## src/rtl/dds_sweep_ctrl_if.sv

```systemverilog
// dds_sweep_ctrl_if: AXI-Stream config channel from the sweep sequencer to the DDS.
interface dds_sweep_ctrl_if #(parameter int PINC_W = 16);
  logic              tvalid;
  logic              tready;
  logic [PINC_W-1:0] tdata;
  modport master (output tvalid, output tdata, input tready);
  modport slave  (input tvalid, input tdata, output tready);
endinterface

```

## src/rtl/dds_sweep_ctrl.sv

```systemverilog
// dds_sweep_ctrl: steps DDS PINC from START to STOP, holding each value DWELL cycles.
// Optional key debounce is built when DDS_KEY_DEBOUNCE_EN is defined.
module dds_sweep_ctrl #(
  parameter int PINC_W     = 16,
  parameter int START_PINC = 655,
  parameter int STEP_PINC  = 655,
  parameter int STOP_PINC  = 5242,
  parameter int DWELL      = 1000,
  parameter int DB_CYC     = 50000
) (
  input  logic             clk,
  input  logic             rst_n,
  input  logic             key_i,
  input  logic             enable_i,
  dds_sweep_ctrl_if.master cfg,
  output logic             busy_o,
  output logic             sweep_done_o
);
  localparam int CNT_W = DWELL > 1 ? $clog2(DWELL) : 1;
  localparam logic [PINC_W-1:0] START_V = PINC_W'(START_PINC);
  localparam logic [PINC_W:0]   STEP_X  = (PINC_W+1)'(STEP_PINC);
  localparam logic [PINC_W:0]   STOP_X  = (PINC_W+1)'(STOP_PINC);
  localparam logic [CNT_W-1:0]  DWELL_LD = CNT_W'(DWELL - 1);

  if (DWELL < 1 || DB_CYC < 1) begin : g_bad_param
    $error("dds_sweep_ctrl: DWELL and DB_CYC must be >= 1");
  end

  typedef enum logic [1:0] {S_IDLE, S_LOAD, S_DWELL, S_DONE} state_t;

  logic [1:0] sync_q;
  logic       prev_q;
  logic       key_lvl;
  logic       key_evt;

  always_ff @(posedge clk or negedge rst_n)
    if (!rst_n) sync_q <= '0;
    else        sync_q <= {sync_q[0], key_i};

`ifdef DDS_KEY_DEBOUNCE_EN
  localparam int DB_W = DB_CYC > 1 ? $clog2(DB_CYC) : 1;
  logic            db_q, db_d;
  logic [DB_W-1:0] db_cnt_q, db_cnt_d;
  // Any sample matching the current level restarts the stability window.
  always_comb begin
    db_d     = db_q;
    db_cnt_d = '0;
    if (sync_q[1] != db_q) begin
      if (db_cnt_q == DB_W'(DB_CYC - 1)) db_d = sync_q[1];
      else db_cnt_d = db_cnt_q + 1'b1;
    end
  end
  always_ff @(posedge clk or negedge rst_n)
    if (!rst_n) begin
      db_q     <= 1'b0;
      db_cnt_q <= '0;
    end else begin
      db_q     <= db_d;
      db_cnt_q <= db_cnt_d;
    end
  assign key_lvl = db_q;
`else
  assign key_lvl = sync_q[1];
`endif

  always_ff @(posedge clk or negedge rst_n)
    if (!rst_n) prev_q <= 1'b0;
    else        prev_q <= key_lvl;

  assign key_evt = key_lvl & ~prev_q;

  state_t            state_q, state_d;
  logic [PINC_W-1:0] pinc_q, pinc_d;
  logic [CNT_W-1:0]  cnt_q, cnt_d;
  logic              abort_q, abort_d;
  logic              abort_req;
  logic [PINC_W:0]   next_sum;

  assign abort_req = key_evt | ~enable_i;
  // One extra bit so a wrap past 2^PINC_W compares as above STOP.
  assign next_sum  = {1'b0, pinc_q} + STEP_X;

  always_comb begin
    state_d = state_q;
    pinc_d  = pinc_q;
    cnt_d   = cnt_q;
    abort_d = abort_q;
    unique case (state_q)
      S_IDLE:
        if (key_evt && enable_i) begin
          state_d = S_LOAD;
          pinc_d  = START_V;
          abort_d = 1'b0;
        end
      S_LOAD: begin
        abort_d = abort_q | abort_req;
        if (cfg.tready) begin
          state_d = (abort_q | abort_req) ? S_IDLE : S_DWELL;
          cnt_d   = DWELL_LD;
          abort_d = 1'b0;
        end
      end
      S_DWELL:
        if (abort_req) state_d = S_IDLE;
        else if (cnt_q == '0) begin
          state_d = (next_sum > STOP_X) ? S_DONE : S_LOAD;
          pinc_d  = (next_sum > STOP_X) ? pinc_q : next_sum[PINC_W-1:0];
        end else cnt_d = cnt_q - 1'b1;
      S_DONE:  state_d = S_IDLE;
      default: state_d = S_IDLE;
    endcase
  end

  always_ff @(posedge clk or negedge rst_n)
    if (!rst_n) begin
      state_q <= S_IDLE;
      pinc_q  <= START_V;
      cnt_q   <= '0;
      abort_q <= 1'b0;
    end else begin
      state_q <= state_d;
      pinc_q  <= pinc_d;
      cnt_q   <= cnt_d;
      abort_q <= abort_d;
    end

  assign cfg.tvalid   = state_q == S_LOAD;
  assign cfg.tdata    = pinc_q;
  assign busy_o       = state_q != S_IDLE;
  assign sweep_done_o = state_q == S_DONE;
endmodule
```

## src/flat_wrapper.sv

```systemverilog
// flat-port wrapper written by rule: the top's interface ports become plain ports
module dds_sweep_ctrl_flat 
#(
  parameter int PINC_W     = 16,
  parameter int START_PINC = 655,
  parameter int STEP_PINC  = 655,
  parameter int STOP_PINC  = 5242,
  parameter int DWELL      = 1000,
  parameter int DB_CYC     = 50000
)
  (clk, rst_n, key_i, enable_i, busy_o, sweep_done_o, cfg_tvalid, cfg_tdata, cfg_tready);
  dds_sweep_ctrl_if #(.PINC_W(PINC_W)) cfg_i ();
  input  logic clk;
  input  logic rst_n;
  input  logic key_i;
  input  logic enable_i;
  output logic busy_o;
  output logic sweep_done_o;
  output wire logic [$bits(cfg_i.tvalid)-1:0] cfg_tvalid;
  output wire logic [$bits(cfg_i.tdata)-1:0] cfg_tdata;
  input wire logic [$bits(cfg_i.tready)-1:0] cfg_tready;
  assign cfg_tvalid = cfg_i.tvalid;
  assign cfg_tdata = cfg_i.tdata;
  assign cfg_i.tready = cfg_tready;
  dds_sweep_ctrl #(.PINC_W(PINC_W), .START_PINC(START_PINC), .STEP_PINC(STEP_PINC), .STOP_PINC(STOP_PINC), .DWELL(DWELL), .DB_CYC(DB_CYC)) u_core (.clk(clk), .rst_n(rst_n), .key_i(key_i), .enable_i(enable_i), .cfg(cfg_i), .busy_o(busy_o), .sweep_done_o(sweep_done_o));
endmodule
```

## config.mk

```make
export PLATFORM = ihp-sg13g2
export DESIGN_NAME = dds_sweep_ctrl_flat
export DESIGN_NICKNAME = d
export VERILOG_FILES = /design/src/rtl/dds_sweep_ctrl_if.sv /design/src/rtl/dds_sweep_ctrl.sv /design/src/flat_wrapper.sv
export SDC_FILE = /design/constraint.sdc
export NUM_CORES = 1
export LEC_CHECK = 0
export ABC_AREA = 1
export BUFFER_PORTS_ARGS = -buffer_cell sg13g2_buf_2
export CORE_MARGIN = 24
export CORE_UTILIZATION = 40
export DETAILED_ROUTE_END_ITERATION = 12
export SYNTH_ARGS = -nofsm -noshare
export SYNTH_HDL_FRONTEND = slang
export SYNTH_SLANG_ARGS = --single-unit
```

## constraint.sdc

```tcl
create_clock -name clk -period 3.4 [get_ports clk]
set_input_delay 0 -clock clk [delete_from_list [all_inputs] [get_ports clk]]
set_output_delay 0 -clock clk [all_outputs]
set_load 0.05 [all_outputs]
```

== After elaboration in Yosys (flattened, before gate mapping) ==
Index checks and enable logic that the tools add are counted.
Word-level totals
  register bits: 32
Operators by class
  order comparisons: 1
  multiplexer cells: 19
  bitwise logic cells: 5
  add/subtract/negate cells: 2
  reductions and logical operators: 11
  equality and inequality tests: 10
Operator list (count)
  16-bit two-way mux: 4
  16-bit one-hot mux with 2 select lines: 1
  10-bit two-way mux: 3
  10-bit one-hot mux with 2 select lines: 1
  16-bit by 10-bit adder with 17-bit output, second input constant: 1
  17-bit by 13-bit > comparator with 1-bit output, second input constant: 1
  2-bit two-way mux: 6
  10-bit zero test: 1
  10-bit by 1-bit subtractor with 10-bit output, second input constant: 1
  2-bit one-hot mux with 4 select lines: 1
  2-bit nonzero test: 4
  2-bit by 1-bit != test with 1-bit output, second input constant: 3
  2-bit != test, second input constant: 3
  5-bit AND reduction: 1
  2-bit == test, second input constant: 2
  4-bit AND reduction: 1
  3-bit by 1-bit != test with 1-bit output, second input constant: 1
  3-bit AND reduction: 1
  2-bit by 1-bit == test with 1-bit output, second input constant: 1
  2-bit zero test: 1
  1-bit two-way mux: 2
  1-bit NOT: 2
  1-bit OR: 2
  1-bit one-hot mux with 2 select lines: 1
  3 further kinds: 3

== Depth between registers and ports, before layout ==
Gate-level depths: netlist of the first run.
  depth in word-level cells: 7
  mapped depth: 19

== Worst setup path before layout of the first run ==
Ideal clock, no wire load.
  kind: register to register
  start: reg u_core.pinc_q[2], in the netlist u_core.cfg.tdata[2]
  end: reg u_core.pinc_q[6], in the netlist u_core.cfg.tdata[6]
  data arrival time: 1.468 ns
  data required time: 3.281 ns
  stages on the path, launching flop included: 18
  path buffers: 2
  path slack: 1.813 ns
  cells stage by stage: dfrbpq_1 > inv_1 > nor3_2 > xor2_1 > nor2_1 > nand3_1 > nand2_1 > nand2_1 > nand2_1 > nand2_1 > nand2_1 > nand2_2 > nand3_1 > buf_4 > nand2_2 > buf_8 > nand2_2 > nand2_2
Between the ends
  cells in the longest elaborated chain, start to end: 5
  elaborated cells between the ends (all ways): 8
  those cells by class: add/sub (1); order compare (1); eq/ne (1); mux (4); reduce/logical (1)
RTL lines
  from (decl): RTL line dds_sweep_ctrl.sv:73  | logic [PINC_W-1:0] pinc_q, pinc_d;
  from (signal assigned): RTL line dds_sweep_ctrl.sv:122  | pinc_q <= pinc_d;
  16-bit by 10-bit adder with 17-bit output *: RTL line dds_sweep_ctrl.sv:81  | assign next_sum = {1'b0, pinc_q} + STEP_X;
  parallel branches: the longest is 4 deep, another holds 17-bit by 13-bit > comparator with 1-bit output
Every way passes the cells marked *. The select of a mux whose other input is x is not followed.
A chain may end at the register's enable or synchronous reset.

== Final worst setup path of the first run ==
  start: reg u_core.pinc_q[0], in the netlist u_core.cfg.tdata[0]
  end: reg u_core.pinc_q[7], in the netlist u_core.cfg.tdata[7]
The elaborated chain is that of the path after synthesis.

==> results.json, run 1 <==
{
  "crit_arrival_ns": 1.93,
  "postSynthNetCount": 231,
  "worstSetupEndpointType": "register",
  "initial_antenna_violation_count": 0,
  "dieArea_um2": 19200,
  "max_freq_mhz": 547,
  "crit_path_max_incr_delay_ns": 0.23,
  "area_share_of_xor_xnor_cells_in_the_synthesized_design": 0.00886,
  "num_rows": 23,
  "total_routing_usage_reported_by_global_routing": 0.0419,
  "num-fill-cells": 498,
  "start_kind": "register",
  "setup_bufs_post_cts": 0,
  "htree_num_levels": 3,
  "synth_comb_area_leader": "simple AND/OR/NAND/NOR gates",
  "skew_ns": 0.00296,
  "wl_per_cell_um": 20.4,
  "run_status": "complete, no violations",
  "critical-path-top-delay-family": "simple AND/OR/NAND/NOR gates",
  "fp.dieH_um": 139,
  "crit_chain": "nand2_2 -> nor2b_2 -> nand2_2 -> nand4_1 -> nand2_2 -> nand2_2 -> nand2_2 -> nand2_1 -> inv_1 -> nor2_1 -> nand2_1 -> nand2_2 -> nand3_1 -> nand2_2 -> buf_1 -> nand2_2 -> nand2_2",
  "detail_route.iter0.violations": 77,
  "globalRoute.totalOverflow": 0,
  "cts-root-buf": "buf_4",
  "slew_headroom": 0.885,
  "cts.path.max_buffers": 2,
  "finalHoldViolCount": 0,
  "post-dp-hpwl_mm": 4.20,
  "period_minus_slack_ns": 1.83,
  "die_w_um": 139,
  "clock_tree_from_tritoncts": "done",
  "synthesis.area_per_instance_um2": 14.5,
  "final_max_slew_viol_count": 0,
  "detail_route.drc_violations": 0,
  "worstSkewPairLatency_ns": 0.22,
  "grt_setup_unrepaired": "false",
  "p_per_area_nw_per_um2": 325,
  "grt_pass1_wl_mm": 8.91,
  "worst_pin_slew_ns": 0.288,
  "final_antenna_net_count": 0,
  "worst_setup_hold_path_clk_slew_ns": 0.04,
  "wp_buf_inv": 2,
  "post-synth-top-area-cell": "dfrbpq_1",
  "floorplan.initialDensity": 0.418,
  "layout-area-overhead-vs-synth_pct": 11.9,
  "power.static_leakage_nw": 272,
  "i_o_pin_cnt": 24,
  "drtPass1Iterations": 4,
  "worst_ep_required_time_ns": 3.51,
  "postCtsResizedCells": 0,
  "cp_common_cell": "nand2_2",
  "synthSimpleGateAreaFrac": 0.370,
  "grt_pass1_vias": 1559,
  "netlist_top_cells_area": "dfrbpq_1 48%, nand2_2 8.0%, nand2_1 7.1%",
  "design.core.area_um2": 7850,
  "final.setup.tns_ns": 0,
  "max_cap_violations": 0,
  "finalPower_mw": 1.19,
  "portion_of_the_clock_cycle_consumed_by_the_worst_path_in_the_final_layout": 0.538,
  "place_congestion": 0.481,
  "nets": 272,
  "crit_type": "register to register",
  "vias": 1452,
  "share_of_cells_above_drive_strength_1": 0.287,
  "synth-compound-area-share": 0.0648,
  "synth_area_um2": 3280,
  "routed_via_density": 5.48,
  "vdd_ir_drop_max_mv": 2.56,
  "insertedDiodeCount": 0,
  "synth.ff_latch_count": 32,
  "ys.warnings.count": 1,
  "muxShareOfSynthArea": 0,
  "hold_class": "primary input to register",
  "finalSetupViolCount": 0,
  "tritoncts_num_sinks": 32,
  "ys_seq_area_frac": 0.478,
  "wl_mm": 5.41,
  "tap_cells": 0,
  "number_of_max_fanout_violations_in_the_final_report": 0,
  "synth_largest_type_area_fraction": 0.478,
  "crit_slowest_cell": "dfrbpq_1",
  "largest_fanout_on_the_critical_path": 8,
  "post_synth_inst_count": 226,
  "place.port_buffers": 23,
  "numCtsBuffers": 9,
  "synthDistinctLibCells": 28,
  "grt_max_degree": 9
}
==> cell families (layout without fill, tap and decap cells) <==
| kind of cell | count (synthesis) | after routing |
|---|---|---|
| AND/OR/NAND/NOR | 132 | 132 |
| buffers and inverters | 38 | 77 |
| flip-flops | 32 | 32 |
| AO/OA/AOI/OAI | 22 | 22 |
| XOR/XNOR | 2 | 2 |
==> per-layer routing <==
layer	up-vias	wire length (um)	track usage
Metal1	818	-	-
Metal2	621	2760	0.103
Metal5	-	0	0
Metal4	0	118	0
Metal3	13	2530	0.0688
==> flip-flops by register name (all words and copies together) (netlist names) <==
| signal | flops |
|---|---|
| u_core.prev_q | 1 |
| u_core.abort_q | 1 |
| u_core.cnt_q | 10 |
| u_core.state_q | 2 |
| u_core.cfg.tdata | 16 |
| u_core.sync_q | 2 |
==> cell usage after synthesis <==
master,count
and2_1,1
nor2b_2,4
xnor2_1,1
buf_2,2
o21ai_1,12
nand4_1,2
and3_1,2
nand3b_1,1
nor2_2,8
buf_8,1
nor3_1,10
xor2_1,1
nor3_2,2
a21o_1,2
inv_1,27
nand2_2,24
a21oi_1,5
nand3_1,18
buf_1,2
dfrbpq_1,32
buf_4,1
nor2_1,18
nand2b_2,1
nand2_1,32
nand2b_1,2
inv_2,5
a22oi_1,3
nor2b_1,7
==> power breakdown <==
group	internal, mW	switching, mW
Sequential	0.590	0.0376
Combinational	0.117	0.268
Clock	0.0964	0.0839
==> area by class of cell <==
cell class	count	area (um^2)	share of cell area
clock buffer	9	131	0.0356
inverter	32	183	0.0500
multi-input combinational	156	1460	0.397
sequential	32	1570	0.428
timing repair buffer	36	330	0.0901
==> metrics by stage <==
step	instances	setup WS (ns)	hold WS (ns)	area [um^2]	utilization
floorplan	226	1.81	0.0322	3280	-
global placement	253	1.62	0.0937	3490	0.444
detailed placement	253	1.58	0.0930	3490	0.444
CTS	264	1.56	0.00311	3650	0.465
global route	265	1.35	0.0687	3670	0.467
finish	265	1.57	0.0669	3670	0.467
==> path summary, 6_finish.rpt <==
| kind | startpoint | end | slack, ns | depth (start not counted) |
|---|---|---|---|---|
| max in group asynchronous | rst_n | u_core.cfg.tdata[4]$_DFFE_PN0P_ | 2.53 | 4 |
| setup / recovery | u_core.cfg.tdata[0]$_DFFE_PN1P_ | u_core.cfg.tdata[7]$_DFFE_PN1P_ | 1.57 | 17 |
| hold reg to reg | u_core.sync_q[0]$_DFF_PN0_ | u_core.sync_q[1]$_DFF_PN0_ | 0.20 | 0 |
| setup reg to reg | u_core.cfg.tdata[0]$_DFFE_PN1P_ | u_core.cfg.tdata[7]$_DFFE_PN1P_ | 1.57 | 17 |
| hold / removal | enable_i | u_core.abort_q$_DFFE_PN0P_ | 0.07 | 4 |
| min in group asynchronous | rst_n | u_core.sync_q[1]$_DFF_PN0_ | 0.36 | 2 |
==> what timing repair did <==
| item | CTS | global route |
|---|---|---|
| hold buffers | 2 | 1 |
| endpoints found under the setup margin | 0 | 0 |
| hold endpoints to repair | 2 | 5 |
==> placed cells by master, fill, tap and decap left out, types with 2 or more instances in the layout <==
cell | Yosys | final
a22oi_1 | 3 | 3
o21ai_1 | 12 | 12
buf_4 | 1 | 9
buf_1 | 2 | 10
a21o_1 | 2 | 2
nor2_1 | 18 | 18
nand3_1 | 18 | 18
and3_1 | 2 | 2
nand2b_1 | 2 | 2
nand2_1 | 32 | 32
nand2_2 | 24 | 24
nor3_1 | 10 | 10
nor2b_1 | 7 | 7
nor3_2 | 2 | 2
dlygate4sd3_1 | 0 | 3
dfrbpq_1 | 32 | 32
inv_1 | 27 | 27
nor2_2 | 8 | 8
a21oi_1 | 5 | 5
nor2b_2 | 4 | 4
inv_2 | 5 | 5
nand4_1 | 2 | 2
buf_2 | 2 | 23
==> worst min-delay path: stages <==
cell	delay [ns]
buf_2	0.06
a21oi_1	0.08
o21ai_1	0.09
o21ai_1	0.04
(Power assumes the default switching activity.)
==> run 2: changes to the inputs <==
ABC_AREA = 0   (was 1)
clock period = 1.7 ns   (was 3.4 ns; I/O delays follow)
==> run 2 against run 1 <==
  * Clock skew increased by 0.0031 ns
  * Cell count decreased by 8.3%
  * Global-route usage increased by 0.14 points
  * Sequential cell count unchanged
  * Combinational power decreased by 56%
  * Count of clock-buffer cells in the layout unchanged
  * Sequential share of layout area increased by 1.4 points
  * Design area decreased by 3.1%
  * Core utilization increased by 1.4 points
  * Total power increased by 41%
  * Critical path type unchanged
  * Largest cell class unchanged
  * Highest routed layer is now Metal5
==> results.json, run 2 <==
{
  "drtPass1Iterations": 4,
  "grt_pass1_wl_mm": 9.31,
  "post-synth-top-area-cell": "dfrbpq_1",
  "max_cap_violations": 0,
  "detail_route.drc_violations": 0,
  "crit_path_max_incr_delay_ns": 0.22,
  "layoutNonFillerInstCount": 243,
  "place_congestion": 0.462,
  "floorplan.initialDensity": 0.427,
  "dieArea_um2": 18700,
  "layout_commonest_cell": "dfrbpq_1",
  "synth_largest_type_area_fraction": 0.497,
  "worstSetupEndpointType": "register",
  "wl_mm": 5.73,
  "holdCritStartpoint": "u_core.sync_q[0]$_DFF_PN0_",
  "grt_pass1_vias": 1542,
  "worst_case_setup_slack_after_placement_ns": 0.154,
  "placed_cells_incl_taps": 228,
  "tap_cells": 0,
  "place.port_buffers": 23,
  "reg2reg_to": "u_core.cfg.tdata[0]$_DFFE_PN1P_",
  "finalSetupViolCount": 0,
  "nets": 250,
  "synthSimpleGateAreaFrac": 0.284,
  "synth_area_um2": 3160,
  "worstSkewPairLatency_ns": 0.23,
  "insertedDiodeCount": 0,
  "postCtsResizedCells": 0,
  "final.setup.tns_ns": 0,
  "initial_antenna_violation_count": 0,
  "utilization": 0.481,
  "synth-main-ff-cell": "dfrbpq_1",
  "skew_ns": 0.00604,
  "setup_slack_ns": 0.167,
  "power.static_leakage_nw": 253,
  "postSynthNetCount": 205,
  "setup.worst_path.start": "u_core.cnt_q[5]$_DFFE_PN0P_",
  "worst_ep_required_time_ns": 1.81,
  "synth-compound-area-share": 0.152,
  "synthesis.area_per_instance_um2": 15.8,
  "depth_of_the_worst_hold_timing_path": 0,
  "worst_setup_hold_path_clk_slew_ns": 0.04,
  "slew_headroom": 0.903,
  "wp_buf_inv": 1,
  "share_of_cells_above_drive_strength_1": 0.156,
  "globalRoute.totalOverflow": 0,
  "hold_class": "register to register",
  "critical-path-top-delay-family": "simple AND/OR/NAND/NOR gates",
  "ff2ff_path_depth": 7,
  "i_o_pin_cnt": 24,
  "period_minus_slack_ns": 1.53,
  "synthDistinctLibCells": 32,
  "clock_tree_from_tritoncts": "done",
  "number_of_max_fanout_violations_in_the_final_report": 0,
  "largest_fanout_on_the_critical_path": 8,
  "crit_type": "register to register",
  "max_freq_mhz": 652,
  "die_w_um": 137,
  "final_max_slew_viol_count": 0,
  "crit_arrival_ns": 1.65,
  "synth.ff_latch_count": 32,
  "largest_reg_flops": 16,
  "critical_path.reg2reg.startpoint": "u_core.cnt_q[5]$_DFFE_PN0P_",
  "detail_route.iter0.violations": 90,
  "numCtsBuffers": 9,
  "layout-area-overhead-vs-synth_pct": 12.6,
  "p_per_area_nw_per_um2": 472,
  "worst_pin_slew_ns": 0.244,
  "vias": 1516,
  "wl_per_cell_um": 23.6,
  "start_kind": "register",
  "timing.hold.worst_endpoint": "u_core.sync_q[1]$_DFF_PN0_",
  "finalHoldViolCount": 0,
  "rrSetupSlack_ns": 0.17,
  "grt_setup_unrepaired": "false",
  "htree_num_levels": 3,
  "post_synth_most_frequent_cells": "32 x dfrbpq_1, 22 x nand2_1, 22 x nor2_1, 22 x o21ai_1, 12 x a21oi_1",
  "area_share_of_xor_xnor_cells_in_the_synthesized_design": 0.00460,
  "tritoncts_num_sinks": 32,
  "grt_max_degree": 9,
  "cts-root-buf": "buf_4",
  "run_status": "complete, no violations",
  "vdd_ir_drop_max_mv": 3.49,
  "final_antenna_net_count": 0,
  "cp_common_cell": "a21o_1",
  "routed_via_density": 6.24,
  "total_routing_usage_reported_by_global_routing": 0.0433,
  "synth_comb_area_leader": "simple AND/OR/NAND/NOR gates",
  "crit_slowest_cell": "dfrbpq_1",
  "crit_chain": "nor3_1 -> nand4_1 -> nand3b_1 -> or2_1 -> buf_2 -> a21o_1 -> a21o_1",
  "cts.path.max_buffers": 2,
  "finalPower_mw": 1.68,
  "design.core.area_um2": 7380,
  "ys_seq_area_frac": 0.497,
  "yosys.cell_count.top_type": "dfrbpq_1",
  "netlist_top_cells_area": "dfrbpq_1 50%, o21ai_1 6.3%, nand2_1 5.1%",
  "ys.warnings.count": 1,
  "portion_of_the_clock_cycle_consumed_by_the_worst_path_in_the_final_layout": 0.902,
  "post-dp-hpwl_mm": 4.33,
  "post_synth_inst_count": 200,
  "num_rows": 22,
  "fp.dieH_um": 137,
  "leading_cell_types_in_the_layout_fill_and_taps_excluded": "32 x dfrbpq_1, 24 x buf_2, 22 x nor2_1, 22 x nand2_1, 22 x o21ai_1",
  "muxShareOfSynthArea": 0.0115
}
## run 2: where the power goes
part | internal, mW | total (mW) | switching (mW)
combinational | 0.0626 | 0.168 | 0.105
clock | 0.193 | 0.371 | 0.177
sequential | 1.09 | 1.14 | 0.0478
## run 2: timing repair
item | CTS | global route
setup buffers | 0 | 2
hold endpoints to repair | 4 | 0
hold buffers | 4 | 0
setup endpoints to repair | 0 | 1
## run 2: cell families after synthesis
group	after synthesis
AO/OA/AOI/OAI	48
AND/OR/NAND/NOR	101
flip-flops	32
multiplexers	2
buffers and inverters	16
XOR/XNOR	1
## run 2: worst max path at each step
stage | end | slack (ns) | depth (start not counted)
global placement | u_core.cfg.tdata[0]$_DFFE_PN1P_ | 0.25 | 7
detailed placement | u_core.cfg.tdata[0]$_DFFE_PN1P_ | 0.15 | 7
finish | u_core.cfg.tdata[0]$_DFFE_PN1P_ | 0.17 | 7
floorplan | u_core.cfg.tdata[0]$_DFFE_PN1P_ | 0.41 | 7
global route | u_core.cfg.tdata[0]$_DFFE_PN1P_ | 0.02 | 7
CTS | u_core.cfg.tdata[0]$_DFFE_PN1P_ | 0.15 | 7
## run 2: layout make-up
type                            count  area, um^2
Timing Repair Buffer               42         385
Clock buffer                        9         131
Multi-Input combinational cell    152        1430
Fill cell                         459        3830
Inverter                            8        43.5
Sequential cell                    32        1570
## run 2: stage by stage
stage / hold slack, ns / instance area [um^2]
final: 0.200 / 3550
after global routing: 0.210 / 3550
after CTS: 0.205 / 3540
after detailed placement: 0.0916 / 3340
after global placement: 0.0918 / 3340
after floorplan: 0.0322 / 3160
## run 2: per-layer routing
metal / GRT usage / wire (um) / up-vias
Metal1: - / - / 805
Metal2: 0.108 / 3090 / 682
Metal3: 0.0699 / 2530 / 27
Metal4: 0 / 102 / 2
Metal5: 0 / 10 / -
## run 2: worst reg2reg max path: cells and delay by family, from the launching register on
family | cells | stage delay [ns]
AOI/OAI and AO/OA | 2 | 0.27
buffers and inverters | 1 | 0.15
DFF | 1 | 0.22
and+or+nand+nor | 4 | 0.78
